<file path="src/rtl/seq_det_pkg.sv">
// Shared helpers for the parametrised Mealy sequence detector: step
// classification and the elaboration-time KMP transition function.
package seq_det_pkg;

   localparam int unsigned MAX_LEN = 16;

   typedef enum logic [2:0] {
      STEP_HOLD,
      STEP_CLEAR,
      STEP_ADVANCE,
      STEP_MATCH,
      STEP_FALLBACK
   } step_e;

   function automatic int unsigned state_width(input int unsigned len);
      int unsigned w;
      w = (len <= 2) ? 1 : $clog2(len);
      return w;
   endfunction

   // i-th received bit of the pattern (bit 0 is the first received).
   function automatic logic pattern_bit(input logic [MAX_LEN-1:0] pat,
                                        input int unsigned len,
                                        input int unsigned i);
      logic b;
      b = pat[len-1-i];
      return b;
   endfunction

   // Next matched-prefix length after seeing bit b with s bits matched.
   // A completed match falls back to the longest proper border of the
   // whole pattern, or to 0 when overlapping detection is off.
   function automatic int unsigned kmp_next(input logic [MAX_LEN-1:0] pat,
                                            input int unsigned len,
                                            input int unsigned s,
                                            input logic b,
                                            input logic overlap);
      logic [MAX_LEN:0] seq;
      int unsigned      n;
      int unsigned      best;
      logic             ok;
      logic             is_match;
      seq  = '0;
      n    = s + 1;
      best = 0;
      for (int unsigned i = 0; i < s; i++) begin
         seq[i] = pattern_bit(pat, len, i);
      end
      seq[s]   = b;
      is_match = (n == len) && (b == pattern_bit(pat, len, s));
      for (int unsigned k = 1; (k <= n) && (k < len); k++) begin
         ok = 1'b1;
         for (int unsigned j = 0; j < k; j++) begin
            if (seq[n-k+j] != pattern_bit(pat, len, j)) ok = 1'b0;
         end
         if (ok) best = k;
      end
      if (is_match && !overlap) best = 0;
      return best;
   endfunction

endpackage

</file>
<file path="src/rtl/seq_detector_mealy_sat_counter.sv">
// Saturating up-counter with synchronous clear and asynchronous reset.
module sat_counter #(
   parameter int unsigned CNT_W = 8
) (
   input  logic             clk,
   input  logic             rst,
   input  logic             en,
   input  logic             clr,
   output logic [CNT_W-1:0] count
);

   always_ff @(posedge clk or posedge rst) begin
      if (rst) begin
         count <= '0;
      end else if (clr) begin
         count <= '0;
      end else if (en && (count != '1)) begin
         count <= count + 1'b1;
      end
   end

endmodule

</file>
<file path="src/rtl/seq_detector_mealy.sv">
// Parametrised Mealy serial-pattern detector with enable, synchronous clear
// and a saturating match counter.
module seq_detector_mealy
   import seq_det_pkg::*;
#(
   parameter int unsigned            PATTERN_LEN = 4,
   parameter logic [MAX_LEN-1:0]     PATTERN     = 16'b1101,
   parameter bit                     OVERLAP     = 1'b1,
   parameter int unsigned            CNT_W       = 8,
   localparam int unsigned           STATE_W     = state_width(PATTERN_LEN)
) (
   input  logic               cp,
   input  logic               reset,
   input  logic               en,
   input  logic               clr,
   input  logic               x,
   output logic               y,
   output logic [STATE_W-1:0] state,
   output logic [CNT_W-1:0]   match_cnt
);

   localparam int unsigned NUM_ST = 2 ** STATE_W;
   localparam logic [STATE_W-1:0] LAST = STATE_W'(PATTERN_LEN - 1);

   if ((PATTERN_LEN < 2) || (PATTERN_LEN > MAX_LEN)) begin : g_bad_len
      $error("seq_detector_mealy: PATTERN_LEN must be within 2..16");
   end
   if ((PATTERN >> PATTERN_LEN) != '0) begin : g_bad_pattern
      $error("seq_detector_mealy: PATTERN has bits above PATTERN_LEN");
   end

   logic [STATE_W-1:0] ns_tbl [NUM_ST][2];
   logic [NUM_ST-1:0]  exp_tbl;

   // Encodings above PATTERN_LEN-1 are unreachable; they map back to 0.
   for (genvar s = 0; s < NUM_ST; s++) begin : g_st
      if (s < PATTERN_LEN) begin : g_live
         localparam int unsigned NS0 = kmp_next(PATTERN, PATTERN_LEN, s, 1'b0, OVERLAP);
         localparam int unsigned NS1 = kmp_next(PATTERN, PATTERN_LEN, s, 1'b1, OVERLAP);
         assign ns_tbl[s][0] = NS0[STATE_W-1:0];
         assign ns_tbl[s][1] = NS1[STATE_W-1:0];
         assign exp_tbl[s]   = PATTERN[PATTERN_LEN-1-s];
      end else begin : g_dead
         assign ns_tbl[s][0] = '0;
         assign ns_tbl[s][1] = '0;
         assign exp_tbl[s]   = 1'b0;
      end
   end

   step_e              step;
   logic [STATE_W-1:0] next_state;
   logic               hit;

   always_ff @(posedge cp or posedge reset) begin
      if (reset) begin
         state <= '0;
      end else begin
         state <= next_state;
      end
   end

   always_comb begin
      step       = STEP_HOLD;
      next_state = state;
      hit        = 1'b0;
      if (clr) begin
         step = STEP_CLEAR;
      end else if (en) begin
         if (x == exp_tbl[state]) begin
            step = (state == LAST) ? STEP_MATCH : STEP_ADVANCE;
         end else begin
            step = STEP_FALLBACK;
         end
      end
      case (step)
         STEP_CLEAR:    next_state = '0;
         STEP_ADVANCE:  next_state = ns_tbl[state][x];
         STEP_FALLBACK: next_state = ns_tbl[state][x];
         STEP_MATCH: begin
            next_state = ns_tbl[state][x];
            hit        = 1'b1;
         end
         default:       next_state = state;
      endcase
   end

   assign y = hit & ~reset;

   sat_counter #(
      .CNT_W(CNT_W)
   ) u_match_cnt (
      .clk  (cp),
      .rst  (reset),
      .en   (y),
      .clr  (clr),
      .count(match_cnt)
   );

endmodule

</file>
<file path="config.mk">
export PLATFORM = asap7
export DESIGN_NAME = seq_detector_mealy
export DESIGN_NICKNAME = d
export VERILOG_FILES = /design/src/rtl/seq_det_pkg.sv /design/src/rtl/seq_detector_mealy_sat_counter.sv /design/src/rtl/seq_detector_mealy.sv
export SDC_FILE = /design/constraint.sdc
export NUM_CORES = 1
export LEC_CHECK = 0
export BUFFER_PORTS_ARGS = -buffer_cell BUFx2_ASAP7_75t_R
export CAP_MARGIN = 40
export CORE_UTILIZATION = 50
export CORNER = TC
export CTS_BUF_LIST = BUFx4_ASAP7_75t_R
export CTS_CLUSTER_DIAMETER = 50
export DETAILED_ROUTE_END_ITERATION = 10
export PLACE_DENSITY = 0.82
export SETUP_SLACK_MARGIN = 30.0
export SLEW_MARGIN = 20
export SYNTH_ARGS = -nofsm -noshare
export SYNTH_HDL_FRONTEND = slang
export SYNTH_SLANG_ARGS = --single-unit
</file>
<file path="constraint.sdc">
# times in ps, capacitances in fF
create_clock -name cp -period 350 [get_ports cp]
set_input_delay 52.5 -clock cp [delete_from_list [all_inputs] [get_ports cp]]
set_output_delay 52.5 -clock cp [all_outputs]
set_load 3 [all_outputs]
</file>
# After elaboration in Yosys (flattened, before gate mapping)
# Index checks and enable logic that the tools add are counted.
[classes]
mul = 0
n_shift = 0
eq_ne = 7
n_mux = 16
reduce_logical = 4
n_lt_le_gt_ge = 3
bitwise_logic = 4
div_mod_pow = 0
addsub = 1
[ops]
columns = ["operator", "count"]
rows = [
  ["two-way mux 8 bit", 2],
  ["two-way mux 3 bit", 3],
  ["adder 8 x 1 -> 8 bit (second input constant)", 1],
  ["binary-select mux 4 bit (select 2 bit)", 1],
  ["two-way mux 4 bit", 2],
  ["!= test 8 bit (second input constant)", 1],
  ["equality test 3 x 2 -> 1 bit (second input constant)", 2],
  ["two-way mux 2 bit", 3],
  ["case mux 2 bit (2 select lines)", 1],
  ["nonzero test 2 bit", 2],
  ["equality test 3 x 1 -> 1 bit (second input constant)", 1],
  ["equality test 3 bit (second input constant)", 1],
  ["greater-or-equal comparator 3 bit (second input constant)", 1],
  ["< comparator 2 x 3 -> 1 bit (second input constant)", 1],
  ["two-way mux 1 bit", 3],
  ["NOT 2 -> 3 bit", 1],
  ["OR reduction 3 bit", 1],
  ["binary-select mux 1 bit (select 2 bit)", 1],
  ["equality test 2 bit (second input constant)", 1],
  ["greater-or-equal comparator 2 bit (second input constant)", 1],
  ["NOT 1 -> 2 bit", 1],
  ["AND 1 bit", 1],
  ["equality test 1 bit", 1],
  ["logical AND 1 bit", 1],
  ["NOT 1 bit", 1],
]
[word_totals]
romBits = 0
wordCells = 37
mem_bits_rw = 0
mem_count = 0
inputBits = 5
ff_bits = 10
latch_bits = 0

# Logic depth before layout (Yosys ltp)
# Gate-level depths: netlist (run 1).
[logic_depth]
ltp_word = 12
depth_mapped = 6
depth_no_buf = 5

# Modules after synthesis
# Synthesis (run 1) repeated with hierarchy kept, for this count alone.
[unflattened]
hier_cells = 63
hier_area_um2 = 8.223
[by_module_without_submodules]
columns = ["mod", "instances", "cells_each", "area_each_um2"]
rows = [
  ["sat_counter", 1, 46, 6.153],
  ["seq_detector_mealy", 1, 17, 2.070],
]

# Worst setup path after synthesis (run 1)
# OpenSTA, ideal clock, no wires.
[synth_timing]
path_kind = "register to register"
startpoint = "register u_match_cnt.count[0]"
endpoint = "register u_match_cnt.count[7]"
setup_time_ps = 25.4
n_path_buf = 0
stages_incl_launch_ff = 5
t_arrival_ps = 209.7
period_less_slack_ps = 235.2
slack_ps = 114.8
path_cell_list = "DFFASRHQNx1 > OR4x2 > OR3x1 > OR3x1 > AOI21x1"
[synth_between]
elab_chain_cells = 3
[synth_lines]
columns = ["element", "line", "rtl"]
rows = [
  ["from (decl)", "seq_detector_mealy_sat_counter.sv:9", "output logic [CNT_W-1:0] count"],
  ["from (signal assigned)", "seq_detector_mealy_sat_counter.sv:18", "count <= count + 1'b1;"],
  ["adder 8 x 1 -> 8 bit or != test 8 bit (tied branches)", "seq_detector_mealy_sat_counter.sv:18, seq_detector_mealy_sat_counter.sv:17", ""],
  ["two-way mux 8 bit or logical AND 1 bit (tied branches)", "seq_detector_mealy_sat_counter.sv:17", "end else if (en && (count != '1)) begin"],
  ["two-way mux 8 bit or nonzero test 2 bit (tied branches)", "--", ""],
]
# Several ways; a longest one is shown, not always the timed one. The select of a mux whose other input is x is not followed.
# A chain may end at the register's enable or synchronous reset.

# Final worst setup path (run 1)
[layout_timing]
startpoint = "register state[0]"
endpoint = "output y"
[layout_between]
elab_chain_cells = 9
[layout_lines]
columns = ["element", "line", "rtl"]
rows = [
  ["from (decl)", "seq_detector_mealy.sv:18", "output logic [STATE_W-1:0] state,"],
  ["from (signal assigned)", "seq_detector_mealy.sv:58", "state <= next_state;"],
  ["binary-select mux 1 bit (select 2 bit)", "seq_detector_mealy.sv:69", "if (x == exp_tbl[state]) begin"],
  ["two-way mux 1 bit (not written as such)", "seq_detector_mealy.sv:69", ""],
  ["equality test 1 bit", "seq_detector_mealy.sv:69", ""],
  ["two-way mux 3 bit *", "seq_detector_mealy.sv:69", ""],
  ["two-way mux 3 bit *", "seq_detector_mealy.sv:68", "end else if (en) begin"],
  ["two-way mux 3 bit *", "seq_detector_mealy.sv:66", "if (clr) begin"],
  ["equality test 3 x 2 -> 1 bit *", "seq_detector_mealy.sv:75", "case (step)"],
  ["two-way mux 1 bit *", "seq_detector_mealy.sv:75", ""],
  ["AND 1 bit *", "seq_detector_mealy.sv:87", "assign y = hit & ~reset;"],
  ["to (decl)", "seq_detector_mealy.sv:17", "output logic y,"],
]
# Every way passes the cells marked *; elsewhere a longest branch is shown, timed or not. The select of a mux whose other input is x is not followed.

==> flow_summary.yaml, run 1 <==
detailed_routing:
  detail-route-antenna-nets: 0
  drc: 0
  routedWlPerCell_um: 1.31
  wirelength_m2_um: 63
  wl_m4_um: 16
  vias: 738
  drt_pass1_iterations: 1
  totalWireLength_um: 167
  first_iter_violations: 0
  vias_per_cell: 5.81
  wl_m3_um: 77
die:
  die_w_um: 6.27
  start_util: 0.534
  die_y_um: 6.27
  rows: 15
  core-area_um2: 17.1
  pin_count: 16
  dieArea_um2: 39.3
worst_setup_path:
  critPathMaxFanout: 9
  required_ps: 298
  worstSetupPathType: "reg -> out"
  cp.arrival_ps: 256
  worstSetupStartpointType: "flip-flop"
  end_kind: "output pin"
  rrSetupSlack_ps: 100
synthesis:
  synth_warnings: 1
  netlist_instances: 71
  avgSynthCellArea_um2: 0.128
  synth.top_cell.area_share: 0.416
  netlist_top_cells_area: "DFFASRHQNx1 (42%), INVx1 (7.2%), OA21x2 (5.6%)"
  ys_seq_area_frac: 0.416
  synth_ff_type: "DFFASRHQNx1"
  yosysTopAreaCell: "DFFASRHQNx1"
  synth_seq_cells: 10
  synth_cell_types: 23
  synth.top_cells.by_count: "INVx1 (15), DFFASRHQNx1 (10), OA21x2 (5), AO21x1 (4), NOR2x1 (4)"
  synthMostInstantiatedCell: "INVx1"
  syn-cell-area_um2: 9.11
  synth-async-reset-ratio: 1.00
timing:
  totalNegativeSetupSlack_ps: 0
  fmax_mhz: 3240
  worst_slew_pin_slew_ps: 93.4
  setup_violations: 0
  hold_violations: 0
  fin_crit_sh: 0.883
  fin_ws_ps: 41.1
  relSlewSlack: 0.708
  maxSlewViolCount: 0
  rsz0062_at_grt: "false"
  hold-worst-slack_ps: 14.0
  skew_ps: 1.52
  fin_crit_ps: 309
final_layout:
  insertedDiodeCount: 0
  final_cells: 127
  layout-drive-gt1-share: 0.402
  postLayoutCellArea_um2: 11.6
  syn_to_final_growth_pct: 27.5
  nNetsFinal: 103
  n_fill_cell: 86
clock_network:
  cts_max_level: 1
  holdBufCountCts: 0
  clk_latency_ps: 48
  cts_buffers: 3
  clk_pin_slew_ps: 16
  tritoncts: "done"
  cts_setup_buffers: 0
  cts_sinks: 10
  cts_root_buffer: "BUFx4"
  cts-resized-gates: 0
  cts.path.max_buffers: 2
placed_design:
  placed_cell_area_um2: 11.3
  dp_cells: 123
  port_buffers: 15
  gp_congestion: 0.491
  dp_slack_ps: 69.7
  hpwl_um: 126
worst_hold_path:
  min-delay-path-class: "in -> reg"
global_routing:
  grt_max_degree: 11
  grt_pass1_wl_um: 268
  grt_pass1_vias: 663
  grt_use_total: 0.0572
  grt.overflow.total: 0
status:
  status: "complete, no violations"
power_and_ir_drop:
  power.density_nw_per_um2: 4650
  total_leakage_power_uw: 0.00898
  ir_drop_v: 0.00159
run:
  max-cap-violations: 0
==> cells in the final DEF (no fill, tap or decap) <==
cell         synthesis  layout
INVx1               15      15
BUFx2                1      15
DFFASRHQNx1         10      10
TIEHIx1              1      10
OA21x2               5       5
NOR2x1               4       4
AO21x1               4       4
OR2x2                3       3
OR4x1                3       3
OR3x1                3       3
OA211x2              3       3
BUFx4                0       3
OR5x1                2       2
AND3x2               2       2
OAI21x1              2       2
AND3x1               2       2
AND4x1               2       2
AND2x2               2       2
AO21x2               2       2
OR4x2                1       1
INVx6                1       1
AO31x2               1       1
AOI21x1              1       1
INVx2                0       1
==> final cells by class <==
cell class | instances | area [um^2] | area share
well taps | 30 | 0.875 | 0.0753
flip-flops and latches | 10 | 3.79 | 0.326
clock buffers | 3 | 0.306 | 0.0263
clock inverters | 1 | 0.0583 | 0.00502
repair buffers | 15 | 1.09 | 0.0941
tie cells | 10 | 0.437 | 0.0376
multi-input cells | 42 | 4.29 | 0.369
inverters | 16 | 0.773 | 0.0665
==> worst max-delay path: stages, from the launching register on <==
cell         delay (ps)
DFFASRHQNx1          75
OR5x1                83
INVx6                21
BUFx2                27
==> cells by family after synthesis <==
| kind of cell | after synthesis | synth area share |
|---|---|---|
| flops | 10 | 0.416 |
| other cells | 1 | 0.00480 |
| buf+inv | 18 | 0.109 |
| simple gates | 24 | 0.251 |
| compound gates | 18 | 0.219 |
==> metrics by stage <==
step	util	power, uW
4_1_cts	0.681	54.1
5_1_grt	0.681	55.6
3_3_place_gp	0.660	25.5
3_5_place_dp	0.660	25.6
2_1_floorplan	-	23.8
6_report	0.681	54.1
==> final timing paths <==
check / cells past startpoint / start / endpoint
max reg2reg: 4 / state[0] / u_match_cnt.count[3]
min reg2reg: 1 / u_match_cnt.count[7] / u_match_cnt.count[7]
min: 2 / clr / u_match_cnt.count[7]
max in group asynchronous: 2 / reset / u_match_cnt.count[2]
min in group asynchronous: 2 / reset / state[1]
max: 3 / state[0] / y
==> state kept, by name (all words and copies together) (netlist names) <==
register	flops
u_match_cnt.count	8
state	2
==> power by group <==
part           switching, uW  leakage (uW)  internal (uW)  total [uW]
Clock                   12.8      0.000409           16.1        28.9
Combinational           3.60       0.00716           2.18        5.79
Sequential             0.399       0.00141           19.0        19.4
==> per-layer routing <==
layer	share of wire	up-vias	global-route usage
M3	0.46	54	0.104
M6	0	0	0
M4	0.096	16	0.0241
M7	0	-	0
M1	-	282	-
M2	0.38	386	0.120
M5	0.060	0	0.0353
Note: power is estimated with default switching activity, not from simulation.
==> run 2: changes to the inputs <==
--- a/config.mk
+++ b/config.mk
@@ -5,14 +5,15 @@
 export SDC_FILE = /design/constraint.sdc
 export NUM_CORES = 1
 export LEC_CHECK = 0
+export ABC_AREA = 1
 export BUFFER_PORTS_ARGS = -buffer_cell BUFx2_ASAP7_75t_R
 export CAP_MARGIN = 40
-export CORE_UTILIZATION = 50
+export CORE_UTILIZATION = 55
 export CORNER = TC
 export CTS_BUF_LIST = BUFx4_ASAP7_75t_R
 export CTS_CLUSTER_DIAMETER = 50
 export DETAILED_ROUTE_END_ITERATION = 10
-export PLACE_DENSITY = 0.82
+export PLACE_DENSITY = 0.88
 export SETUP_SLACK_MARGIN = 30.0
 export SLEW_MARGIN = 20
 export SYNTH_ARGS = -nofsm -noshare
==> run 2 against run 1 <==
Maximum frequency up 14%. Register-to-register slack about the same. Via count shrank 3.9%. Synthesized area increased by 12%. Global-route usage fell by 0.24 points. Sequential share of layout area fell by 2.9 points. Power grew 4.6%. Clock skew shrank 0.25 ps. Critical path type unchanged. Core utilization increased by 5.7 points. Setup slack improved by 37 ps. Combinational power is 60% higher. Largest cell class unchanged.
==> flow_summary.yaml, run 2 <==
synthesis:
  syn-cell-area_um2: 10.2
  synth-async-reset-ratio: 1.00
  ys_seq_area_frac: 0.370
  synth_warnings: 1
  synth_ff_type: "DFFASRHQNx1"
  avgSynthCellArea_um2: 0.136
  netlist_instances: 75
  synth_cell_types: 20
  synth.top_cells.by_count: "INVx1 (12), DFFASRHQNx1 (10), OAI21x1 (9), NAND2x1 (7), NOR2x1 (7)"
  netlist_top_cells_area: "DFFASRHQNx1 (37%), OAI21x1 (10%), XOR2x2 (7.8%)"
  synth_seq_cells: 10
  yosysTopAreaCell: "DFFASRHQNx1"
  synthMostInstantiatedCell: "INVx1"
  synth.top_cell.area_share: 0.370
power_and_ir_drop:
  total_leakage_power_uw: 0.00929
  switchingPower_uw: 17.8
  power_frac_seq: 0.376
  ir_drop_v: 0.00154
  p_sw_frac: 0.315
  clkPwrFrac: 0.460
  internal_power_uw: 38.7
  comb_power_share: 0.164
  power.density_nw_per_um2: 4430
final_layout:
  ff_latch_area_um2: 3.79
  largestRegisters: "u_match_cnt.count (8), state (2)"
  regMostFlops: "u_match_cnt.count"
  nNetsFinal: 108
  insertedDiodeCount: 0
  layout_common_cells: "BUFx2 (15), INVx1 (12), DFFASRHQNx1 (10), TIEHIx1 (10), OAI21x1 (9)"
  final_common_cell: "BUFx2"
  multiInputGateArea_um2: 5.50
  largest_register_ffs: 8
  n_fill_cell: 97
  layout-drive-gt1-share: 0.337
  syn_to_final_growth_pct: 24.6
detailed_routing:
  drc: 0
  wirelength_m2_um: 60
  wl_m4_um: 14
  routedWlPerCell_um: 1.24
  vias_per_cell: 5.41
  detail-route-antenna-nets: 0
  wl_m3_um: 78
  totalWireLength_um: 163
  drt_pass1_iterations: 2
  vias: 709
  first_iter_violations: 1
timing:
  totalNegativeSetupSlack_ps: 0
  fmax_mhz: 3680
  skew_ps: 1.26
  fin_crit_sh: 0.776
  worst_slew_pin_slew_ps: 89.6
  fin_crit_ps: 272
  setup_violations: 0
  rsz0062_at_grt: "false"
  maxSlewViolCount: 0
  relSlewSlack: 0.720
  hold-worst-slack_ps: 25.8
  hold_violations: 0
global_routing:
  grt_pass1_vias: 666
  grt.overflow.total: 0
  grt_max_degree: 11
  grt_pass1_wl_um: 273
  grt_use_total: 0.0548
worst_setup_path:
  worstSetupStartpointType: "flip-flop"
  crit_start: "state[1]"
  worst_r2r_path_depth: 6
  r2r_start: "u_match_cnt.count[1]"
  crit_buf_inv: 2
  crit-reg2reg-capture: "u_match_cnt.count[6]"
  cp_top_family: "flip-flops"
  worst_path_largest_cell_delay_ps: 71
  cp.arrival_ps: 219
  slowest_stage: "DFFASRHQNx1"
  crit_end: "y"
  rrSetupSlack_ps: 100
  cp_cell_sequence: "NOR2x1 > NAND3x1 > INVx1 > BUFx2"
  required_ps: 298
  worstSetupPathType: "reg -> out"
  end_kind: "output pin"
  worst-path-stages: 4
  critPathMaxFanout: 4
die:
  start_util: 0.592
  rows: 15
  die_w_um: 6.31
  die_y_um: 6.31
  pin_count: 16
  core-area_um2: 17.3
  dieArea_um2: 39.9
clock_network:
  clk_pin_slew_ps: 14
  cts-resized-gates: 0
  cts_max_level: 1
  cts_root_buffer: "BUFx4"
  clk_latency_ps: 47
  cts_buffers: 3
  cts.path.max_buffers: 2
  tritoncts: "done"
  cts_sinks: 10
  cts_setup_buffers: 0
  holdBufCountCts: 0
placed_design:
  hpwl_um: 133
  gp_congestion: 0.485
  port_buffers: 15
worst_hold_path:
  min-delay-path-class: "in -> async"
run:
  max-cap-violations: 0
status:
  status: "complete, no violations"
## run 2: cell count changes in the layout (fill, tap and decap cells not counted), moves of 3 or more
cell,delta
INVx1,-3
NAND2x1,+7
NOR2x1,+3
NOR2x2,+4
OA211x2,-3
OA21x2,-5
OAI21x1,+7
OR2x2,-3
OR4x1,-3
XOR2x2,+5
## run 2: cells by family after synthesis
group / share of synthesized area
DFF: 0.370
and+or+nand+nor: 0.305
other: 0.00427
AOI/OAI and AO/OA: 0.154
buffers and inverters: 0.0883
xor gates and xnor gates: 0.0783
## run 2: area by class of cell
type                            count  area share
Tie cell                           10      0.0343
Sequential cell                    10       0.297
Inverter                           15      0.0594
Tap cell                           30      0.0686
Multi-Input combinational cell     48       0.431
Clock buffer                        3      0.0240
Timing Repair Buffer               15      0.0857
## run 2: power groups by stage
stage	Clock [uW]	Sequential [uW]	Combinational, uW
6_report	26.0	21.2	9.26
5_1_grt	27.7	21.3	9.70
4_1_cts	26.5	21.3	9.27
3_5_place_dp	0	21.7	9.26
3_3_place_gp	0	21.7	9.13
2_1_floorplan	0	21.6	6.90
## run 2: through the flow
step           worst slack, ps  std cells   util  power [uW]  instance area, um^2
3_5_place_dp              97.1        128  0.721        31.0                 12.5
2_1_floorplan              110         84      -        28.5                 10.6
5_1_grt                   69.9        131  0.738        58.7                 12.8
3_3_place_gp               102        128  0.721        30.8                 12.5
6_report                  78.3        131  0.738        56.5                 12.8
4_1_cts                   77.7        131  0.738        57.0                 12.8
## run 2: worst min path at each step
stage	slack [ps]	to
floorplan	52	state[0]
global placement	69	u_match_cnt.count[6]
detailed placement	71	u_match_cnt.count[6]
CTS	26	state[0]
global route	27	state[0]
finish	26	state[0]
## run 2: worst reg2reg max path, stage by stage, from the launching register on
cell	delay, ps
DFFASRHQNx1	79
NOR2x2	31
NAND2x2	21
NOR2x2	16
AOI21x1	46
OAI21x1	27
OAI21x1	12
## run 2: per-layer routing
metal  up-vias  share of wire  global-route usage
M1         272              -                   -
M2         378           0.37               0.110
M3          43           0.48               0.105
M4          16          0.086              0.0227
M5           0          0.061              0.0327
M6           0              0                   0
M7           -              0                   0
==> run 3: changes to the inputs <==
==> constraint.sdc (replaced) <==
# times in ps, capacitances in fF
create_clock -name cp -period 280 [get_ports cp]
set_input_delay 42 -clock cp [delete_from_list [all_inputs] [get_ports cp]]
set_output_delay 42 -clock cp [all_outputs]
set_load 3 [all_outputs]
==> run 3 against run 2 <==
Critical path depth rose by 2. Via count up 3.5%. Clock skew rose by 0.45 ps. First-iteration DRC count grew to 16 times the previous value. Clock power rose by 27%. Worst hold slack worse by 11 ps. Wire length rose by 9.8%. Largest power group unchanged. Critical path type is now reg -> reg. Clock-buffer cell count stayed put. Global-route usage increased by 0.79 points. Core utilization up 4.4 points. Cell count rose by 6.1%. Sequential share of layout area is 1.7 points lower.
==> flow_summary.yaml, run 3 (same netlist as run 2, synthesis figures left out) <==
final_layout:
  ff_latch_area_um2: 3.79
  n_fill_cell: 81
  layout-drive-gt1-share: 0.385
  syn_to_final_growth_pct: 32.1
  nNetsFinal: 116
  largestRegisters: "u_match_cnt.count (8), state (2)"
  final_common_cell: "BUFx2"
  insertedDiodeCount: 0
  layout_common_cells: "BUFx2 (15), INVx1 (12), DFFASRHQNx1 (10), TIEHIx1 (10), OAI21x1 (9)"
  multiInputGateArea_um2: 5.50
  regMostFlops: "u_match_cnt.count"
  largest_register_ffs: 8
  final_cells: 139
detailed_routing:
  first_iter_violations: 16
  vias_per_cell: 5.28
  detail-route-antenna-nets: 0
  totalWireLength_um: 179
  drc: 0
  vias: 734
  routedWlPerCell_um: 1.29
  drt_pass1_iterations: 2
power_and_ir_drop:
  ir_drop_v: 0.00253
  total_leakage_power_uw: 0.0111
  power.density_nw_per_um2: 5330
  internal_power_uw: 49.1
  p_sw_frac: 0.318
  clkPwrFrac: 0.457
  switchingPower_uw: 22.9
  power_frac_seq: 0.363
  comb_power_share: 0.181
timing:
  hold_violations: 0
  fin_crit_sh: 0.854
  rsz0062_at_grt: "false"
  setup_violations: 0
  worst_slew_pin_slew_ps: 86.3
  fmax_mhz: 4180
  skew_ps: 1.72
  relSlewSlack: 0.730
  totalNegativeSetupSlack_ps: 0
  maxSlewViolCount: 0
  fin_crit_ps: 239
clock_network:
  cts.path.max_buffers: 2
  cts_root_buffer: "BUFx4"
  tritoncts: "done"
  cts_max_level: 1
  clk_latency_ps: 47
  clk_pin_slew_ps: 15
  cts_sinks: 10
  cts-resized-gates: 0
  cts_buffers: 3
placed_design:
  port_buffers: 15
  dp_cells: 131
  gp_congestion: 0.486
  hpwl_um: 141
global_routing:
  grt_max_degree: 11
  grt_use_total: 0.0626
  grt_pass1_vias: 756
  grt_pass1_wl_um: 321
  grt.overflow.total: 0
die:
  pin_count: 16
  die_w_um: 6.31
  core-area_um2: 17.3
  die_y_um: 6.31
  dieArea_um2: 39.9
  start_util: 0.592
  rows: 15
worst_setup_path:
  crit-reg2reg-capture: "u_match_cnt.count[0]"
  worstSetupStartpointType: "flip-flop"
  rrSetupSlack_ps: 41
  r2r_start: "u_match_cnt.count[1]"
  cp.arrival_ps: 267
  required_ps: 308
  worstSetupPathType: "reg -> reg"
  critPathMaxFanout: 7
  end_kind: "flip-flop"
  worst_r2r_path_depth: 6
status:
  status: "complete, no violations"
run:
  max-cap-violations: 0
worst_hold_path:
  min-delay-path-class: "in -> async"
-- run 3: stage by stage --
step | worst slack [ps] | utilization | hold slack (ps) | area [um^2] | total power (uW)
floorplan | 40.2 | - | 41.6 | 10.6 | 35.6
global placement | 32.8 | 0.736 | 66.2 | 12.7 | 38.5
detailed placement | 26.3 | 0.736 | 67.5 | 12.7 | 38.8
CTS | 34.4 | 0.777 | 15.8 | 13.4 | 72.4
global route | 33.6 | 0.782 | 17.1 | 13.5 | 74.4
finish | 40.8 | 0.782 | 15.2 | 13.5 | 72.0
-- run 3: what timing repair did --
item / CTS / global route
setup endpoints to repair: 3 / 1
setup buffers: 4 / 1
pin swaps: 1 / 1
cloned: 0 / 0
hold endpoints to repair: 0 / 0
hold buffers: 0 / 0
-- run 3: worst max path at each step --
stage | start | to | slack (ps)
global placement | u_match_cnt.count[1] | u_match_cnt.count[6] | 33
detailed placement | u_match_cnt.count[1] | u_match_cnt.count[6] | 26
global route | u_match_cnt.count[1] | u_match_cnt.count[2] | 34
CTS | state[0] | y | 34
floorplan | u_match_cnt.count[1] | u_match_cnt.count[6] | 40
finish | u_match_cnt.count[1] | u_match_cnt.count[0] | 41
-- run 3: per-layer routing --
layer,part of all wire,track usage,wire [um]
M5,0.067,0.0348,12
M3,0.49,0.120,87
M4,0.073,0.0206,13
M7,0,0,0
M6,0,0,0
M2,0.37,0.133,66
-- run 3: worst max-delay path, stage by stage (launching register included) --
cell and delay [ps]:
DFFASRHQNx1 81, NOR2x2 31, NAND2x2 18, NOR2x2 16
AND2x2 22, OAI21x1 29, AOI21x1 20
-- run 3: layout make-up --
cell class / instances / share of cell area
clock buffers: 3 / 0.0227
repair buffers: 23 / 0.137
well taps: 30 / 0.0647
flip-flops and latches: 10 / 0.280
inverters: 15 / 0.0561
tie cells: 10 / 0.0324
multi-input cells: 48 / 0.407
-- run 3: power by group through the flow --
| stage | Combinational [uW] | Sequential, uW | Clock [uW] |
|---|---|---|---|
| final | 13.0 | 26.1 | 32.9 |
| after CTS | 12.9 | 26.2 | 33.3 |
| after floorplan | 8.63 | 26.9 | 0 |
| after detailed placement | 11.6 | 27.1 | 0 |
| after global placement | 11.4 | 27.1 | 0 |
| after global routing | 13.7 | 26.2 | 34.6 |
